[src/rtl/j1_io_uart_pkg.sv]
// j1_io_uart_pkg: IO address map, status bit positions and UART FSM encoding
package j1_io_uart_pkg;
    localparam logic [15:0] IO_UART_DATA = 16'h1000;
    localparam logic [15:0] IO_UART_STAT = 16'h2000;
    localparam logic [15:0] IO_LEDS      = 16'h0004;
    localparam int ST_TX_READY = 0;
    localparam int ST_RX_VALID = 1;
    localparam int ST_OVERRUN  = 2;
    localparam logic [1:0] S_IDLE  = 2'd0;
    localparam logic [1:0] S_START = 2'd1;
    localparam logic [1:0] S_DATA  = 2'd2;
    localparam logic [1:0] S_STOP  = 2'd3;
endpackage

[src/rtl/j1_io_uart_baud_timer.sv]
// uart_baud_timer: loadable down-counter; tick is high while the count sits at zero
module uart_baud_timer (
    input  logic        clk,
    input  logic        reset,
    input  logic        load,
    input  logic [15:0] load_val,
    output logic        tick
);
    logic [15:0] cnt;
    always_ff @(posedge clk) begin
        if (reset) cnt <= '0;
        else if (load) cnt <= load_val;
        else if (cnt != 16'd0) cnt <= cnt - 16'd1;
    end
    assign tick = cnt == 16'd0;
endmodule

[src/rtl/j1_io_uart.sv]
// j1_io_uart: j1 IO-space peripheral with 8N1 UART, status register and LED register
module j1_io_uart
    import j1_io_uart_pkg::*;
#(
    parameter int WIDTH  = 16,
    parameter int CLKDIV = 104,
    parameter int LED_W  = 8
) (
    input  logic             clk,
    input  logic             reset,
    input  logic             io_rd,
    input  logic             io_wr,
    input  logic [15:0]      mem_addr,
    input  logic [WIDTH-1:0] dout,
    output logic [WIDTH-1:0] io_din,
    output logic             uart_tx,
    input  logic             uart_rx,
    output logic [LED_W-1:0] leds
);
    logic [1:0] tx_state, rx_state;
    logic [2:0] tx_bit, rx_bit, status;
    logic [7:0] tx_sh, rx_sh, rx_byte;
    logic tx_ready, rx_valid, overrun, tx_tick, rx_tick;
    logic rx_s0, rx_s1, rx_s2;
    logic wr_data, wr_leds, rd_data, rd_stat, tx_go, rx_fall, rx_done, unused_dout;

    assign wr_data = io_wr && mem_addr == IO_UART_DATA;
    assign wr_leds = io_wr && mem_addr == IO_LEDS;
    assign rd_data = io_rd && mem_addr == IO_UART_DATA;
    assign rd_stat = io_rd && mem_addr == IO_UART_STAT;
    assign tx_go   = wr_data && tx_ready;
    assign rx_fall = rx_s2 && !rx_s1;
    assign rx_done = rx_state == S_STOP && rx_tick && rx_s1;
    assign unused_dout = ^dout;
    assign status[ST_TX_READY] = tx_ready;
    assign status[ST_RX_VALID] = rx_valid;
    assign status[ST_OVERRUN]  = overrun;

    uart_baud_timer tx_timer (
        .clk(clk), .reset(reset),
        .load(tx_go || (tx_state != S_IDLE && tx_tick)),
        .load_val(16'(CLKDIV - 1)), .tick(tx_tick)
    );
    // RX reloads to half a bit on the start edge so later samples land mid-bit
    uart_baud_timer rx_timer (
        .clk(clk), .reset(reset),
        .load(rx_state == S_IDLE ? rx_fall : rx_tick),
        .load_val(rx_state == S_IDLE ? 16'(CLKDIV / 2 - 1) : 16'(CLKDIV - 1)), .tick(rx_tick)
    );

    always_ff @(posedge clk) begin
        if (reset) begin
            tx_state <= S_IDLE;
            tx_ready <= 1'b1;
            uart_tx  <= 1'b1;
            tx_bit   <= '0;
            tx_sh    <= '0;
        end else if (tx_go) begin
            tx_state <= S_START;
            tx_ready <= 1'b0;
            uart_tx  <= 1'b0;
            tx_bit   <= '0;
            tx_sh    <= dout[7:0];
        end else if (tx_tick) begin
            case (tx_state)
                S_START: begin
                    tx_state <= S_DATA;
                    uart_tx  <= tx_sh[0];
                    tx_sh    <= tx_sh >> 1;
                end
                S_DATA: begin
                    tx_bit   <= tx_bit + 3'd1;
                    tx_state <= tx_bit == 3'd7 ? S_STOP : S_DATA;
                    uart_tx  <= tx_bit == 3'd7 ? 1'b1 : tx_sh[0];
                    tx_sh    <= tx_sh >> 1;
                end
                S_STOP: begin
                    tx_state <= S_IDLE;
                    tx_ready <= 1'b1;
                end
                default: ;
            endcase
        end
    end

    always_ff @(posedge clk) begin
        if (reset) begin
            {rx_s0, rx_s1, rx_s2} <= 3'b111;
            rx_state <= S_IDLE;
            rx_bit   <= '0;
            rx_sh    <= '0;
        end else begin
            {rx_s0, rx_s1, rx_s2} <= {uart_rx, rx_s0, rx_s1};
            case (rx_state)
                S_IDLE: rx_state <= rx_fall ? S_START : S_IDLE;
                S_START: if (rx_tick) begin
                    rx_state <= rx_s1 ? S_IDLE : S_DATA;
                    rx_bit   <= '0;
                end
                S_DATA: if (rx_tick) begin
                    rx_sh    <= {rx_s1, rx_sh[7:1]};
                    rx_bit   <= rx_bit + 3'd1;
                    rx_state <= rx_bit == 3'd7 ? S_STOP : S_DATA;
                end
                S_STOP: rx_state <= rx_tick ? S_IDLE : S_STOP;
                default: ;
            endcase
        end
    end

    always_ff @(posedge clk) begin
        if (reset) begin
            io_din   <= '0;
            leds     <= '0;
            rx_byte  <= '0;
            rx_valid <= 1'b0;
            overrun  <= 1'b0;
        end else begin
            if (rx_done) rx_byte <= rx_sh;
            rx_valid <= rx_done || (rx_valid && !rd_data);
            overrun  <= (rx_done && rx_valid && !rd_data) || (overrun && !rd_stat);
            if (wr_leds) leds <= dout[LED_W-1:0];
            if (io_rd) io_din <= rd_data ? WIDTH'(rx_byte) :
                                 rd_stat ? WIDTH'(status) :
                                 mem_addr == IO_LEDS ? WIDTH'(leds) : '0;
        end
    end
endmodule

[config.mk]
export PLATFORM = asap7
export DESIGN_NAME = j1_io_uart
export DESIGN_NICKNAME = d
export VERILOG_FILES = /design/src/rtl/j1_io_uart_pkg.sv /design/src/rtl/j1_io_uart_baud_timer.sv /design/src/rtl/j1_io_uart.sv
export SDC_FILE = /design/constraint.sdc
export NUM_CORES = 1
export LEC_CHECK = 0
export BUFFER_PORTS_ARGS = -buffer_cell BUFx2_ASAP7_75t_R
export CORE_MARGIN = 1.5
export CORE_UTILIZATION = 39
export CORNER = TC
export DETAILED_ROUTE_END_ITERATION = 8
export HOLD_SLACK_MARGIN = 10.0
export PLACE_DENSITY = 0.6
export SYNTH_ARGS = -nofsm -noshare
export SYNTH_HDL_FRONTEND = slang
export SYNTH_SLANG_ARGS = --single-unit
[constraint.sdc]
# times in ps, capacitances in fF
create_clock -name clk -period 960 [get_ports clk]
set_clock_uncertainty 15 [all_clocks]
set_input_delay 96 -clock clk [delete_from_list [all_inputs] [get_ports clk]]
set_output_delay 96 -clock clk [all_outputs]
set_load 1 [all_outputs]
[asap7_excerpts/config.mk]
# Some lines of asap7/config.mk
# A value set with ?= is a default, which the design's own settings replace.
export DONT_USE_CELLS          = *x1p*_ASAP7* *xp*_ASAP7*
export DONT_USE_CELLS          += SDF* ICG*
export MIN_ROUTING_LAYER       ?= M2
export MIN_CLK_ROUTING_LAYER   ?= M4
export MAX_ROUTING_LAYER       ?= M7
[asap7_excerpts/tech.lef]
# Some lines of asap7/lef/asap7_tech_1x_201209.lef
LAYER M1
  TYPE ROUTING ;
  DIRECTION VERTICAL ;
  PITCH 0.036 ;
  WIDTH 0.018 ;
END M1
LAYER M2
  TYPE ROUTING ;
  DIRECTION HORIZONTAL ;
  WIDTH 0.018 ;
  PITCH 0.045 0.036 ;
END M2
LAYER M3
  TYPE ROUTING ;
  DIRECTION VERTICAL ;
  PITCH 0.036 ;
  WIDTH 0.018 ;
END M3
LAYER M4
  TYPE ROUTING ;
  DIRECTION HORIZONTAL ;
  PITCH 0.048 ;
  WIDTH 0.024 ;
END M4
LAYER M5
  TYPE ROUTING ;
  DIRECTION VERTICAL ;
  PITCH 0.048 ;
  WIDTH 0.024 ;
END M5
LAYER M6
  TYPE ROUTING ;
  DIRECTION HORIZONTAL ;
  PITCH 0.064 ;
  WIDTH 0.032 ;
END M6
LAYER M7
  TYPE ROUTING ;
  DIRECTION VERTICAL ;
  PITCH 0.064 ;
  WIDTH 0.032 ;
  TYPE ROUTING ;
  DIRECTION VERTICAL ;
END M7
# Some lines of asap7/lef/asap7sc7p5t_28_R_1x_220121a.lef
SITE asap7sc7p5t
  CLASS CORE ;
  SIZE 0.054 BY 0.270 ;
END asap7sc7p5t
[asap7_excerpts/setRC.tcl]
# Some lines of asap7/setRC.tcl
# kohm/um and fF/um, for estimates until the routed wires are extracted.
set_layer_rc -layer M2 -resistance 4.62311E-02 -capacitance 1.84542E-01
set_layer_rc -layer M3 -resistance 3.63251E-02 -capacitance 1.53955E-01
set_layer_rc -layer M4 -resistance 2.03083E-02 -capacitance 1.89434E-01
set_layer_rc -layer M5 -resistance 1.93005E-02 -capacitance 1.71593E-01
set_layer_rc -layer M6 -resistance 1.18619E-02 -capacitance 1.76146E-01
set_layer_rc -layer M7 -resistance 1.25311E-02 -capacitance 1.47030E-01
set_wire_rc -signal -resistance 3.23151E-02 -capacitance 1.73323E-01
set_wire_rc -clock -resistance 5.13971E-02 -capacitance 1.44549E-01
[asap7_excerpts/cells.lib]
/* Excerpt of the cell library that the flow read, with its values unchanged. Cells: for some kinds
   of gate, the type with the most total area after synthesis of the first run. It also covers part
   of the worst setup path after synthesis of the first run. Some of that path's arcs have their
   delay table, in full. Units and nominal conditions, the same in each file, are given once.
   Everything else is left out. */
/* asap7/lib/NLDM/asap7sc7p5t_INVBUF_RVT_TT_nldm_220122.lib.gz */
library (asap7sc7p5t_INVBUF_RVT_TT_nldm_211120) {
  delay_model : table_lookup;
  capacitive_load_unit (1,ff);
  leakage_power_unit : "1pW";
  time_unit : "1ps";
  voltage_unit : "1V";
  input_threshold_pct_fall : 50;
  input_threshold_pct_rise : 50;
  nom_temperature : 25;
  nom_voltage : 0.7;
  output_threshold_pct_fall : 50;
  output_threshold_pct_rise : 50;
  slew_lower_threshold_pct_fall : 10;
  slew_lower_threshold_pct_rise : 10;
  slew_upper_threshold_pct_fall : 90;
  slew_upper_threshold_pct_rise : 90;
  operating_conditions (PVT_0P7V_25C) {
    process : 1;
    temperature : 25;
    voltage : 0.7;
  }
  lu_table_template (delay_template_7x7_x1) {
    variable_1 : input_net_transition;
    variable_2 : total_output_net_capacitance;
  }
  cell (BUFx6f_ASAP7_75t_R) {
    area : 0.1458;
    pin (Y) {
      direction : output;
      function : "A";
      max_capacitance : 184.32;
      timing () {
        related_pin : "A";
        timing_sense : positive_unate;
        timing_type : combinational;
        cell_fall (delay_template_7x7_x1) {
          index_1 ("5, 10, 20, 40, 80, 160, 320");
          index_2 ("2.88, 5.76, 11.52, 23.04, 46.08, 92.16, 184.32");
          values ( \
            "15.8558, 18.1043, 21.8641, 28.5753, 41.4033, 66.7055, 117.228", \
            "17.6858, 19.9362, 23.7036, 30.4251, 43.2495, 68.5685, 119.083", \
            "21.2604, 23.4789, 27.2467, 33.9522, 46.7578, 72.028, 122.543", \
            "27.2737, 29.6023, 33.501, 40.2615, 53.0502, 78.4474, 128.971", \
            "35.5785, 38.1133, 42.1747, 49.1103, 61.9839, 87.2891, 137.748", \
            "46.8189, 49.6562, 54.0969, 61.3466, 74.2953, 99.6163, 150.213", \
            "62.2754, 65.5446, 70.569, 78.3292, 91.6669, 116.761, 167" \
          );
        }
      }
    }
    pin (A) {
      direction : input;
      capacitance : 1.20287;
      rise_capacitance : 1.20169;
      fall_capacitance : 1.20287;
    }
  }
}
/* asap7/lib/NLDM/asap7sc7p5t_OA_RVT_TT_nldm_211120.lib.gz */
library (asap7sc7p5t_OA_RVT_TT_nldm_211120) {
  cell (OA211x2_ASAP7_75t_R) {
    area : 0.11664;
    leakage_power () {
      value : 158.446;
    }
    pin (Y) {
      direction : output;
      function : "(A1 * B * C) + (A2 * B * C)";
      max_capacitance : 92.16;
    }
    pin (A1) {
      direction : input;
      capacitance : 0.488092;
      rise_capacitance : 0.483123;
      fall_capacitance : 0.488092;
    }
    pin (A2) {
      direction : input;
      capacitance : 0.516908;
      rise_capacitance : 0.516651;
      fall_capacitance : 0.516908;
    }
    pin (B) {
      direction : input;
      capacitance : 0.393812;
      rise_capacitance : 0.393812;
      fall_capacitance : 0.387549;
    }
    pin (C) {
      direction : input;
      capacitance : 0.404454;
      rise_capacitance : 0.404454;
      fall_capacitance : 0.395856;
    }
  }
}
/* asap7/lib/NLDM/asap7sc7p5t_SEQ_RVT_TT_nldm_220123.lib */
library (asap7sc7p5t_SEQ_RVT_TT_nldm_220123) {
  cell (DFFHQNx1_ASAP7_75t_R) {
    area : 0.2916;
    leakage_power () {
      value : 229.737;
    }
    pin (QN) {
      direction : output;
      function : "IQN";
      max_capacitance : 46.08;
    }
    pin (CLK) {
      direction : input;
      capacitance : 0.474736;
      rise_capacitance : 0.474467;
      fall_capacitance : 0.474736;
    }
    pin (D) {
      direction : input;
      capacitance : 0.558822;
      rise_capacitance : 0.558822;
      fall_capacitance : 0.555706;
    }
    ff (IQN,IQNN) {
      clocked_on : "CLK";
      next_state : "!D";
    }
  }
}
/* asap7/lib/NLDM/asap7sc7p5t_SIMPLE_RVT_TT_nldm_211120.lib.gz */
library (asap7sc7p5t_SIMPLE_RVT_TT_nldm_211120) {
  lu_table_template (delay_template_7x7_x1) {
    variable_1 : input_net_transition;
    variable_2 : total_output_net_capacitance;
  }
  cell (NAND2x1_ASAP7_75t_R) {
    area : 0.08748;
    leakage_power () {
      value : 91.2355;
    }
    pin (Y) {
      direction : output;
      function : "(!A) + (!B)";
      max_capacitance : 46.08;
      timing () {
        related_pin : "B";
        timing_sense : negative_unate;
        timing_type : combinational;
        cell_rise (delay_template_7x7_x1) {
          index_1 ("5, 10, 20, 40, 80, 160, 320");
          index_2 ("0.72, 1.44, 2.88, 5.76, 11.52, 23.04, 46.08");
          values ( \
            "8.419, 11.4826, 17.3441, 28.825, 51.5979, 97.0323, 187.847", \
            "10.162, 13.1686, 19.0423, 30.5922, 53.3917, 98.8044, 189.635", \
            "13.3084, 16.7799, 22.6515, 34.1504, 57.0868, 102.469, 193.251", \
            "17.7759, 22.5123, 29.8862, 41.8162, 64.6018, 110.272, 200.694", \
            "24.1527, 30.6965, 40.686, 55.8825, 79.3889, 124.63, 215.237", \
            "33.4962, 42.2914, 56.0224, 77.1194, 108.249, 155.287, 246.146", \
            "47.5216, 58.9688, 78.0247, 106.629, 149.89, 212.137, 307.112" \
          );
        }
      }
    }
    pin (A) {
      direction : input;
      capacitance : 0.990183;
      rise_capacitance : 0.990183;
      fall_capacitance : 0.953971;
    }
    pin (B) {
      direction : input;
      capacitance : 0.990331;
      rise_capacitance : 0.988843;
      fall_capacitance : 0.990331;
    }
  }
  cell (OR4x1_ASAP7_75t_R) {
    area : 0.10206;
    pin (Y) {
      direction : output;
      function : "(A) + (B) + (C) + (D)";
      max_capacitance : 46.08;
      timing () {
        related_pin : "D";
        timing_sense : positive_unate;
        timing_type : combinational;
        cell_fall (delay_template_7x7_x1) {
          index_1 ("5, 10, 20, 40, 80, 160, 320");
          index_2 ("0.72, 1.44, 2.88, 5.76, 11.52, 23.04, 46.08");
          values ( \
            "36.674, 40.7448, 47.3437, 58.3922, 78.1093, 115.792, 190.54", \
            "37.6846, 41.7428, 48.3407, 59.393, 79.099, 116.809, 191.546", \
            "39.549, 43.6281, 50.2253, 61.2706, 80.98, 118.685, 193.412", \
            "42.9612, 47.0284, 53.5922, 64.6341, 84.3385, 122.039, 196.768", \
            "47.8582, 52.0525, 58.8766, 70.0989, 89.9795, 127.712, 202.461", \
            "54.7942, 59.236, 66.3184, 77.8726, 98.0583, 136.125, 210.858", \
            "65.7483, 70.5089, 78.165, 90.1969, 110.737, 148.931, 224.166" \
          );
        }
      }
    }
    pin (A) {
      direction : input;
      capacitance : 0.596175;
      rise_capacitance : 0.596175;
      fall_capacitance : 0.592498;
    }
    pin (B) {
      direction : input;
      capacitance : 0.551855;
      rise_capacitance : 0.541074;
      fall_capacitance : 0.551855;
    }
    pin (C) {
      direction : input;
      capacitance : 0.547777;
      rise_capacitance : 0.537029;
      fall_capacitance : 0.547777;
    }
    pin (D) {
      direction : input;
      capacitance : 0.567232;
      rise_capacitance : 0.554792;
      fall_capacitance : 0.567232;
    }
  }
}
==> Yosys cells after proc, flatten, opt, wreduce, memory -nomap -nowiden <==
Index checks and enable logic that the tools add are counted.
Widths: inputs -> output; s select.
{ "totals": {"ff_bits": 97, "elab_cells": 116, "out_inout_bits": 25} }
{ "op_classes": {"addsub": 4, "mux": 33, "n_reduce_logical": 46, "eq_ne": 13} }
{ "ops": {"columns": ["cell", "n"], "rows": [
  ["$mux 8", 6],
  ["$logic_not 16->1", 2],
  ["$mux 16", 2],
  ["$reduce_bool 16->1", 2],
  ["$sub 16x1->16 const B", 2],
  ["$mux 7", 3],
  ["$eq 16x13->1 const B", 1],
  ["$eq 16x14->1 const B", 1],
  ["$eq 16x3->1 const B", 1],
  ["$reduce_and 2->1", 8],
  ["$reduce_bool 2->1", 7],
  ["$logic_and 1x1->1", 13],
  ["$mux 1", 12],
  ["$eq 2x2->1 const B", 4],
  ["$mux 2", 4],
  ["$pmux 2 s4", 1],
  ["$add 3x1->3 const B", 2],
  ["$eq 3x3->1 const B", 2],
  ["$mux 3", 2],
  ["$pmux 2 s3", 1],
  ["$pmux 3 s2", 1],
  ["$reduce_bool 3->1", 2],
  ["$reduce_or 2->1", 3],
  ["$eq 2x1->1 const B", 2],
  ["7 further kinds", 12]
]} }

==> Longest topological paths before layout <==
Gate-level depths: netlist of the first run.
{ "depth": {"depth_word": 6, "ltp_mapped": 7, "ltp_nobuf": 5} }

==> Modules after synthesis <==
From an unflattened synthesis of the first run, not the netlist that was laid out.
{ "hier_totals": {"cells_unflattened": 525, "hier_area_um2": 68.599} }
{ "modules_own_cells": {"columns": ["mod", "seq_area_each_um2", "area_each_um2", "instances", "cells_each"], "rows": [
  ["j1_io_uart", 16.621, 39.789, 1, 317],
  ["uart_baud_timer", 4.666, 14.405, 2, 104]
]} }

==> Worst setup path before layout of the first run <==
OpenSTA, ideal clock, no wires.
{ "synth_timing": {"path_type": "input to register", "start": "input port mem_addr[5]", "end": "register leds[6]", "path_stages": 7, "path_buffers": 2, "arrival_ps": 331.1, "path_slack_ps": 593.8, "path_cell_list": "OR4x1 -> OR5x1 -> OR5x1 -> BUFx3 -> BUFx6f -> NAND2x1 -> OA211x2"} }
{ "synth_between": {"elab_chain_len": 2} }
{ "synth_rtl": {"columns": ["item", "line", "source"], "rows": [
  ["from (decl)", "j1_io_uart.sv:13", "input logic [15:0] mem_addr,"],
  ["$eq 16x3->1", "j1_io_uart.sv:28", "assign wr_leds = io_wr && mem_addr == IO_LEDS;"],
  ["$logic_and 1x1->1", "j1_io_uart.sv:28", null],
  ["to (signal assigned)", "j1_io_uart.sv:122", "if (wr_leds) leds <= dout[LED_W-1:0];"],
  ["to (decl)", "j1_io_uart.sv:18", "output logic [LED_W-1:0] leds"]
]} }
No other way between the ends.
A chain may end at the register's enable or synchronous reset.

==> Final worst setup path of the first run <==
{ "layout_timing": {"start": "input port reset", "end": "register tx_timer.cnt[9]"} }
{ "layout_between": {"elab_chain_len": 1} }
{ "layout_rtl": {"columns": ["item", "line", "source"], "rows": [
  ["from (decl)", "j1_io_uart.sv:10", "input logic reset,"],
  ["$reduce_or 2->1 (no source line)", null, null],
  ["to (signal assigned)", "j1_io_uart_baud_timer.sv:12", "else if (load) cnt <= load_val;"],
  ["to (signal assigned)", "j1_io_uart_baud_timer.sv:13", "else if (cnt != 16'd0) cnt <= cnt - 16'd1;"],
  ["to (decl)", "j1_io_uart_baud_timer.sv:9", "logic [15:0] cnt;"]
]} }
No other way between the ends.

==> The excerpt's cells in the synthesized netlist of the first run <==
{ "synth_cell_usage": {"columns": ["cell", "n", "total_area_um2"], "rows": [
  ["DFFHQNx1", 89, 25.952],
  ["NAND2x1", 43, 3.762],
  ["OA211x2", 29, 3.383],
  ["OR4x1", 6, 0.612],
  ["BUFx6f", 1, 0.146],
  ["other types (28)", 314, 28.868],
  ["total", 482, 62.723]
]} }

==> Worst setup path after synthesis of the first run, arc by arc <==
OpenSTA, ideal clock, no wires.
{ "synth_path_start": {"path_type": "input to register", "input_arrival_ps": 96.0} }
{ "synth_path_arcs": {"columns": ["cell", "pins", "edge_in_out", "in_slew_ps", "fanout", "load_cap_fF", "arc_delay_ps", "t_out_ps"], "rows": [
  ["OR4x1", "D to Y", "fall to fall", 0.0, 2, 0.97, 37.1, 133.1],
  ["OR5x1", "E to Y", "fall to fall", 15.9, 6, 3.08, 60.3, 193.4],
  ["OR5x1", "D to Y", "fall to fall", 32.8, 1, 0.63, 49.6, 242.9],
  ["BUFx3", "A to Y", "fall to fall", 15.5, 7, 7.14, 27.9, 270.8],
  ["BUFx6f", "A to Y", "fall to fall", 20.5, 10, 6.12, 23.9, 294.7],
  ["NAND2x1", "B to Y", "fall to rise", 11.8, 1, 0.39, 9.3, 304.0],
  ["OA211x2", "B to Y", "rise to rise", 15.8, 1, 0.56, 27.0, 331.1]
]} }
{ "synth_capture": {"arrival_ps": 331.1, "required_time_ps": 924.9, "path_slack_ps": 593.8} }

==> flow_summary.json, run 1 <==
{
  "clk_pin_slew_worst_paths_ps": 27,
  "cts.sinks": 89,
  "criticalPathCategory": "primary input to flip-flop",
  "vias_per_cell": 6.75,
  "grt_max_degree": 39,
  "clock-root-buffer": "BUFx4",
  "cp-end-kind": "flip-flop",
  "relSlewSlack_pct": 26.3,
  "leakagePower_nw": 60.8,
  "maxCapViolCount": 0,
  "finalHoldViolCount": 0,
  "synth_cells": 482,
  "insertion_delay_ps": 66,
  "pin_count": 62,
  "worstPathArrival_ps": 423,
  "synth_seq_area_share_pct": 41.4,
  "antenna_cells": 0,
  "synth_ff_type": "DFFHQNx1",
  "yosys.area.top_type_share_pct": 41.4,
  "hp-class": "flip-flop to flip-flop",
  "grt_pass1_vias": 3868,
  "post-route-period-util_pct": 40.3,
  "rows": 46,
  "min_period_ps": 387,
  "nFillCells": 786,
  "holdWs_ps": 30.3,
  "final_nets": 549,
  "wl_um": 1110,
  "slew_viol_final": 0,
  "async_flop_share_pct": 0,
  "hpwl_um": 783,
  "cts_made_buffers": 9,
  "syn2layout_area_growth_pct": 8.90,
  "first_pass_iters": 3,
  "p_per_area_mw_per_mm2": 4810,
  "start_util_pct": 40.0,
  "wl_per_cell_um": 1.83,
  "htree_num_levels": 3,
  "grt_use_total_pct": 5.60,
  "grt_pass1_wl_um": 1830,
  "setup_viol": 0,
  "ys_warn_count": 1,
  "path_max_fanout": 38,
  "cts_resized": 0,
  "grt_setup_unrepaired": "no",
  "drive_gt1_share_pct": 33.1,
  "cts_setup_buffers": 0,
  "synth_seq_cells": 89,
  "seqCellArea_um2": 26.0,
  "synth.area.top_cells": "DFFHQNx1, NAND2x1, OA211x2",
  "ys_types": 33,
  "timing.fmax_mhz": 2590,
  "io_buffers": 45,
  "multi_input_area_um2": 31.3,
  "postRouteAntennaNets": 0,
  "cts_buffer_depth": 2,
  "crit_required_ps": 996,
  "status": "complete, no violations",
  "die_area_um2": 246,
  "syn_area_um2": 62.7,
  "synth_top_cells_by_count": "DFFHQNx1, INVx1, NAND2x1",
  "dieWidth_um": 15.7,
  "cts_tree": "done",
  "num_vias": 4104,
  "yosysTopAreaCell": "DFFHQNx1",
  "core_um2": 157,
  "start_kind": "primary input",
  "tightest_slew_ps": 236,
  "holdBufCountCts": 0,
  "first_iter_violations": 159,
  "gp_congestion": 0.534,
  "die_h_um": 15.7,
  "post_synth.cell_area_avg_um2": 0.130,
  "grt-ovfl-total": 0,
  "drc": 0,
  "tns_ps": 0,
  "yosysMostFrequentCell": "DFFHQNx1",
  "ir_worst_vdd_uv": 1640
}
-- power by group --
part	leakage, nW	internal [mW]	switching [mW]
Combinational	38.8	0.0549	0.0570
Clock	2.38	0.0351	0.0358
Sequential	19.6	0.131	0.0144
-- cells by family after synthesis --
kind of cell    count (synthesis)  synth area share (%)
simple gates                  145                  21.9
buf+inv                        98                  8.58
other cells                     1                0.0697
xor+xnor                       12                  3.07
compound gates                137                  25.0
flops                          89                  41.4
-- path summary, 6_finish.rpt --
kind,slack (ps),start,endpoint,cells past startpoint
min,30,rx_s0$_SDFF_PP1_,rx_s1$_SDFF_PP1_,1
max reg2reg,574,rx_timer.cnt[1]$_SDFFE_PP0P_,overrun$_SDFF_PP0_,5
min reg2reg,30,rx_s0$_SDFF_PP1_,rx_s1$_SDFF_PP1_,1
max,573,reset,tx_timer.cnt[9]$_SDFFE_PP0P_,5
-- registers in the layout (all words and copies together) (netlist names), 2 cells and up --
register	flops
tx_state	2
io_din	8
rx_sh	8
tx_sh	8
rx_state	2
rx_byte	8
rx_bit	3
tx_bit	3
leds	8
rx_timer.cnt	16
tx_timer.cnt	16
-- layout make-up --
class	instances	area share (%)
repair buffers	45	4.80
well taps	92	3.93
clock inverters	1	0.107
clock buffers	14	2.60
tie cells	8	0.512
flip-flops and latches	89	38.0
multi-input cells	294	45.9
inverters	65	4.16
-- worst max-delay path, cell delays in order --
cell and delay [ps]:
BUFx2 56, INVx1 136, OA21x2 57, OA21x2 38, AND3x1 29
-- per-layer routing --
| metal | GRT usage [%] | vias to the layer above | routed length (um) |
|---|---|---|---|
| M7 | 0 | - | 0 |
| M6 | 0 | 0 | 0 |
| M4 | 2.25 | 35 | 74 |
| M5 | 1.55 | 0 | 33 |
| M2 | 13.5 | 2216 | 499 |
| M1 | - | 1706 | - |
| M3 | 10.1 | 147 | 505 |
-- placed cells by master, fill, tap and decap left out, types with 2 or more instances in the layout --
cell type	n
OAI22x1	7
OR3x1	12
BUFx2	48
AND3x1	15
INVx1	65
OA211x2	29
AOI21x1	24
AND2x2	22
TIELOx1	8
NAND3x1	3
AO21x1	22
NAND2x1	43
OR5x1	8
OR2x2	7
BUFx4	9
NOR2x1	9
XOR2x2	3
AOI221x1	3
XNOR2x2	9
AND5x1	3
OA21x2	31
OAI21x1	8
OR4x1	6
DFFHQNx1	89
AND4x1	15
AO32x1	2
OA22x2	8
-- per-stage QoR --
stage               setup slack, ps  cells  cell area, um^2  utilization, %  power [mW]
floorplan                       594    489             63.0               -       0.253
global placement                501    593             66.5            42.3       0.261
detailed placement              499    593             66.5            42.3       0.262
CTS                             573    608             68.3            43.5       0.330
global route                    554    608             68.3            43.5       0.340
finish                          573    608             68.3            43.5       0.329
Power figures use the tool's default switching activity.
==> run 2: changes to the inputs <==
--- a/config.mk
+++ b/config.mk
@@ -5,13 +5,14 @@
 export SDC_FILE = /design/constraint.sdc
 export NUM_CORES = 1
 export LEC_CHECK = 0
+export ABC_AREA = 1
 export BUFFER_PORTS_ARGS = -buffer_cell BUFx2_ASAP7_75t_R
 export CORE_MARGIN = 1.5
 export CORE_UTILIZATION = 39
 export CORNER = TC
 export DETAILED_ROUTE_END_ITERATION = 8
 export HOLD_SLACK_MARGIN = 10.0
-export PLACE_DENSITY = 0.6
+export PLACE_DENSITY = 0.62
 export SYNTH_ARGS = -nofsm -noshare
 export SYNTH_HDL_FRONTEND = slang
 export SYNTH_SLANG_ARGS = --single-unit
==> constraint.sdc (replaced) <==
# times in ps, capacitances in fF
create_clock -name clk -period 350 [get_ports clk]
set_clock_uncertainty 15 [all_clocks]
set_input_delay 35 -clock clk [delete_from_list [all_inputs] [get_ports clk]]
set_output_delay 35 -clock clk [all_outputs]
set_load 1 [all_outputs]
==> run 2 against run 1 <==
Sequential cell count is the same. Global-route usage grew 0.38 points. Count of clock-buffer cells in the layout is the same. Clock power grew to 3.1 times the previous value. Design area grew 20%. Setup slack lost 540 ps. Final cell count grew 25%. Power grew to 3.5 times the previous value. First-iteration DRC count shrank 42%. Worst hold slack lost 16 ps. Sequential share of layout area shrank 6.3 points. Highest routed layer unchanged. Combinational power grew to 4.6 times the previous value. Critical path type is now flip-flop to flip-flop.
==> flow_summary.json, run 2 <==
{
  "final_nets": 698,
  "topRoutingLayerUsed": "M5",
  "r2r_setup_slack_ps": 36,
  "ys_types": 27,
  "synth_ff_type": "DFFHQNx1",
  "crit_end": "tx_timer.cnt[10]$_SDFFE_PP0P_",
  "min_period_ps": 314,
  "grt_use_total_pct": 5.98,
  "cp-end-kind": "flip-flop",
  "final_common_cell": "DFFHQNx1",
  "post-route-period-util_pct": 89.8,
  "power.net_switching_mw": 0.442,
  "relSlewSlack_pct": 49.6,
  "synth_seq_cells": 89,
  "rows": 49,
  "status": "complete, no violations",
  "wl_m3_um": 619,
  "dieWidth_um": 16.5,
  "syn2layout_area_growth_pct": 14.8,
  "fin_area_um2": 81.9,
  "syn_area_um2": 71.4,
  "async_flop_share_pct": 0,
  "synth_cells": 577,
  "wl_m2_um": 524,
  "cts_buffer_depth": 2,
  "layout_common_cells": "DFFHQNx1, INVx1, BUFx2",
  "vias_per_cell": 6.19,
  "fin_ws_ps": 35.6,
  "grt_pass1_vias": 4653,
  "nFillCells": 913,
  "wl_um": 1270,
  "first_iter_violations": 93,
  "htree_num_levels": 3,
  "path_max_fanout": 7,
  "clock-root-buffer": "BUFx4",
  "first_pass_iters": 4,
  "antenna_cells": 0,
  "hp-class": "primary input to flip-flop",
  "hpwl_um": 975,
  "swShare_pct": 38.2,
  "grt-ovfl-total": 0,
  "yosys.area.top_type_share_pct": 36.4,
  "post_synth.cell_area_avg_um2": 0.124,
  "fin_util_pct": 45.9,
  "pin_count": 62,
  "cts_tree": "done",
  "internal_power_mw": 0.716,
  "drive_gt1_share_pct": 28.7,
  "cts.sinks": 89,
  "synth_seq_area_share_pct": 36.4,
  "p_per_area_mw_per_mm2": 14100,
  "insertion_delay_ps": 66,
  "reg2regPathDepth": 9,
  "start_util_pct": 40.0,
  "num_vias": 4726,
  "cts_setup_buffers": 0,
  "synth_top_cells_by_count": "DFFHQNx1, INVx1, AOI21x1",
  "grt_max_degree": 37,
  "leakagePower_nw": 71.1,
  "power_frac_clock_pct": 19.2,
  "pwr-share-seq_pct": 36.5,
  "core_um2": 179,
  "crit_required_ps": 387,
  "finalHoldViolCount": 0,
  "postPlaceCellArea_um2": 77.1,
  "clk_pin_slew_worst_paths_ps": 27,
  "dpl_worst_slack_ps": 33.5,
  "die_h_um": 16.5,
  "yosysMostFrequentCell": "DFFHQNx1",
  "tightest_slew_ps": 161,
  "slew_viol_final": 0,
  "reg2reg_from": "tx_timer.cnt[0]$_SDFFE_PP0P_",
  "worstPathArrival_ps": 351,
  "timing.fmax_mhz": 3180,
  "yosysTopAreaCell": "DFFHQNx1",
  "start_kind": "flip-flop",
  "postRouteAntennaNets": 0,
  "tns_ps": 0,
  "maxCapViolCount": 0,
  "ys_warn_count": 1,
  "wl_m4_um": 103,
  "criticalPathCategory": "flip-flop to flip-flop",
  "cp-startpoint": "tx_timer.cnt[0]$_SDFFE_PP0P_",
  "grt_pass1_wl_um": 2130,
  "io_buffers": 45,
  "drc": 0,
  "die_area_um2": 273,
  "setup_viol": 0,
  "ir_worst_vdd_uv": 3810,
  "gp_congestion": 0.537,
  "power_frac_comb_pct": 44.3,
  "largest_registers": "rx_timer.cnt: 16 flops, tx_timer.cnt: 16 flops",
  "grt_setup_unrepaired": "no",
  "r2r-end": "tx_timer.cnt[10]$_SDFFE_PP0P_",
  "wl_per_cell_um": 1.67,
  "cts_made_buffers": 9,
  "synth.area.top_cells": "DFFHQNx1, AOI21x1, NAND2x1"
}
run 2: cell count changes after synthesis, sizes merged, moves of 7 or more:
cell,before,now
NOR2,9,49
INV,65,84
NAND2,43,68
AOI21,24,63
OA211,29,0
OAI22,7,0
AND3,15,35
OA22,8,0
BUF,33,24
XOR2,3,10
OAI21,8,25
OR5,8,0
run 2: area by class of cell:
class                   instances  area, um^2  share of cell area [%]
clock inverters                 1       0.321                   0.391
clock buffers                  14        2.10                    2.56
flip-flops and latches         89        26.0                    31.7
well taps                      98        2.86                    3.49
repair buffers                 90        6.79                    8.29
multi-input cells             379        39.9                    48.7
inverters                      84        3.69                    4.50
tie cells                       8       0.350                   0.427
run 2: worst min-delay path by stage:
stage | start | to | slack (ps) | depth (start not counted)
floorplan | dout[0] | leds[0]$_SDFFE_PP0P_ | 27 | 2
global placement | rx_s0$_SDFF_PP1_ | rx_s1$_SDFF_PP1_ | 32 | 1
detailed placement | rx_s0$_SDFF_PP1_ | rx_s1$_SDFF_PP1_ | 31 | 1
CTS | reset | rx_valid$_SDFF_PP0_ | 13 | 4
global route | reset | rx_valid$_SDFF_PP0_ | 14 | 4
finish | reset | rx_valid$_SDFF_PP0_ | 15 | 4
run 2: stage by stage:
step	hold WS [ps]	instances	power, mW
after floorplan	27.2	584	0.895
after global placement	32.2	715	0.940
after detailed placement	31.3	715	0.946
after CTS	12.7	763	1.17
after global routing	14.1	763	1.20
final	14.6	763	1.16
run 2: what timing repair did:
action	in CTS	in global routing
endpoints found under the hold margin	25	0
hold buffers	33	0
gates resized for setup	0	0
run 2: cells by family (layout without fill, tap and decap cells):
kind of cell	count (synthesis)	in the layout	share of synthesized area, %
compound gates	147	147	22.7
other cells	1	8	0.0613
buf+inv	108	189	7.72
flops	89	89	36.4
simple gates	217	217	29.8
xor+xnor	15	15	3.37
run 2: power groups by stage:
stage                     clock, mW  sequential [mW]  combinational, mW
after detailed placement          0            0.437              0.509
after global routing          0.235            0.426              0.543
after global placement            0            0.436              0.504
final                         0.223            0.423              0.512
after CTS                     0.226            0.423              0.517
after floorplan                   0            0.432              0.463
run 2: layer usage:
layer	GRT usage, %	vias up
M2	13.1	2516
M1	-	2021
M5	1.77	0
M6	0	0
M3	12.0	162
M7	0	-
M4	2.23	27
run 2: worst max-delay path, cell delays in order, from the launching register on:
cell	delay, ps
DFFHQNx1	73
NAND2x2	28
NOR2x2	21
NAND2x2	19
NOR2x1	27
NAND2x2	33
NAND2x2	20
NOR2x1	20
XOR2x2	33
NOR2x2	10
==> run 3: changes to the inputs <==
--- a/config.mk
+++ b/config.mk
@@ -8,11 +8,12 @@
 export ABC_AREA = 1
 export BUFFER_PORTS_ARGS = -buffer_cell BUFx2_ASAP7_75t_R
 export CORE_MARGIN = 1.5
-export CORE_UTILIZATION = 39
+export CORE_UTILIZATION = 53
 export CORNER = TC
 export DETAILED_ROUTE_END_ITERATION = 8
 export HOLD_SLACK_MARGIN = 10.0
-export PLACE_DENSITY = 0.62
+export PLACE_DENSITY = 0.79
+export REMOVE_ABC_BUFFERS = 1
 export SYNTH_ARGS = -nofsm -noshare
 export SYNTH_HDL_FRONTEND = slang
 export SYNTH_SLANG_ARGS = --single-unit
==> run 3 against run 2 <==
Die area shrank 22%. Sequential power is essentially flat. Global-route usage grew 1.4 points. Highest routed layer unchanged. Worst hold slack gained 1.3 ps. Largest cell class unchanged. Sequential share of layout area grew 0.66 points. Combinational power is essentially flat. Via count grew 2.8%. Maximum frequency grew 1.3%. Critical path type unchanged. Setup slack gained 4.0 ps. Utilization grew 15 points. Register-to-register slack gained 4 ps. Non-clock buffer count shrank 3.
==> flow_summary.json, run 3 (same netlist as run 2, synthesis figures left out) <==
{
  "first_iter_violations": 94,
  "tns_ps": 0,
  "hp-start": "io_wr",
  "final_cells": 746,
  "cts_tree": "done",
  "syn2layout_area_growth_pct": 12.5,
  "maxCapViolCount": 0,
  "wl_m4_um": 79,
  "postPlaceCellArea_um2": 76.6,
  "cts_setup_buffers": 0,
  "clock-root-buffer": "BUFx4",
  "hp-class": "primary input to flip-flop",
  "criticalPathCategory": "flip-flop to flip-flop",
  "gp_congestion": 0.546,
  "final_nets": 695,
  "layout_common_cells": "DFFHQNx1, INVx1, BUFx2",
  "wl_per_cell_um": 1.65,
  "first_pass_iters": 2,
  "r2r_setup_slack_ps": 40,
  "htree_num_levels": 3,
  "grt_use_total_pct": 7.40,
  "clk_pin_slew_worst_paths_ps": 27,
  "grt_pass1_wl_um": 2100,
  "reg2reg_from": "rx_timer.cnt[0]$_SDFFE_PP0P_",
  "cts_resized": 0,
  "finalHoldViolCount": 0,
  "rows": 42,
  "fin_area_um2": 80.3,
  "postRouteAntennaNets": 0,
  "min_period_ps": 310,
  "ir_worst_vdd_uv": 5200,
  "die_h_um": 14.6,
  "wl_um": 1230,
  "post-route-period-util_pct": 88.7,
  "num_vias": 4856,
  "start_kind": "flip-flop",
  "final_common_cell": "DFFHQNx1",
  "r2r-end": "rx_timer.cnt[14]$_SDFFE_PP0P_",
  "fin_util_pct": 61.3,
  "worstPathArrival_ps": 346,
  "cts.sinks": 89,
  "grt_pass1_vias": 4632,
  "die_area_um2": 213,
  "core_um2": 131,
  "reg2regPathDepth": 7,
  "wl_m3_um": 614,
  "pin_count": 62,
  "antenna_cells": 0,
  "setup_viol": 0,
  "p_per_area_mw_per_mm2": 13700,
  "vias_per_cell": 6.51,
  "drc": 0,
  "path_max_fanout": 10,
  "status": "complete, no violations",
  "drive_gt1_share_pct": 28.4,
  "min_path_cells": 4,
  "io_buffers": 45,
  "cp-startpoint": "rx_timer.cnt[0]$_SDFFE_PP0P_",
  "cts_buffer_depth": 2,
  "min_to": "leds[0]$_SDFFE_PP0P_",
  "timing.fmax_mhz": 3220,
  "largest_registers": "rx_timer.cnt: 16 flops, tx_timer.cnt: 16 flops",
  "cts_made_buffers": 9,
  "slew_viol_final": 0,
  "start_util_pct": 54.5,
  "hpwl_um": 939,
  "tightest_slew_ps": 154,
  "grt_setup_unrepaired": "no",
  "dieWidth_um": 14.6,
  "grt-ovfl-total": 0,
  "wl_m2_um": 504,
  "place_inst": 700,
  "leakagePower_nw": 69.3,
  "cp-end-kind": "flip-flop",
  "insertion_delay_ps": 66,
  "relSlewSlack_pct": 52.0,
  "crit_required_ps": 385,
  "grt_max_degree": 37
}
[run 3: changes by cell type in the layout (fill, tap and decap cells not counted), sizes merged]
| cell | previous run | this run |
|---|---|---|
| BUF | 104 | 96 |
| CKINVDC | 1 | 0 |
| INV | 84 | 90 |
[run 3: layout make-up]
cell class | instances | area (um^2)
clock buffers | 9 | 0.919
clock inverters | 6 | 0.539
fillers | 689 | 50.8
inverters | 84 | 3.69
multi-input cells | 379 | 39.9
flip-flops and latches | 89 | 26.0
well taps | 84 | 2.45
tie cells | 8 | 0.350
repair buffers | 87 | 6.50
[run 3: through the flow]
step	worst slack, ps	total power [mW]	hold slack [ps]
after floorplan	44.9	0.887	14.7
after CTS	38.0	1.11	13.0
after global placement	42.5	0.937	30.9
after detailed placement	38.5	0.945	31.6
after global routing	21.7	1.15	12.6
final	39.7	1.10	16.0
[run 3: worst max-delay path by stage]
stage                                          to  cells after the start
floorplan                 rx_byte[0]$_SDFFE_PP0P_                      8
global placement    tx_timer.cnt[10]$_SDFFE_PP0P_                      9
detailed placement  tx_timer.cnt[10]$_SDFFE_PP0P_                      9
CTS                 tx_timer.cnt[10]$_SDFFE_PP0P_                      9
global route        rx_timer.cnt[14]$_SDFFE_PP0P_                      7
finish              rx_timer.cnt[14]$_SDFFE_PP0P_                      7
[run 3: worst max-delay path, stage by stage (launching register included)]
cell and delay (ps):
DFFHQNx1 71, NAND2x2 30, NOR3x2 23, NAND2x2 28, NOR2x2 33, AOI21x1 47
NAND2x2 26, AOI211x1 20
[run 3: report_power, final]
| part | internal (mW) | switching, mW |
|---|---|---|
| registers | 0.381 | 0.0416 |
| clock network | 0.0558 | 0.110 |
| logic | 0.216 | 0.297 |
| total | 0.653 | 0.448 |
[run 3: layer usage]
metal / vias to the layer above / share of wire, % / GRT usage, %
M7: - / 0 / 0
M6: 0 / 0 / 0
M5: 0 / 2.4 / 2.36
M4: 41 / 6.4 / 1.62
M3: 202 / 50 / 15.1
M2: 2598 / 41 / 16.8
M1: 2015 / - / -
[run 3: repair_timing]
action                                  in CTS  in global routing
hold buffers                                31                  0
hold endpoints to repair                    25                  0
endpoints found under the setup margin       0                  0
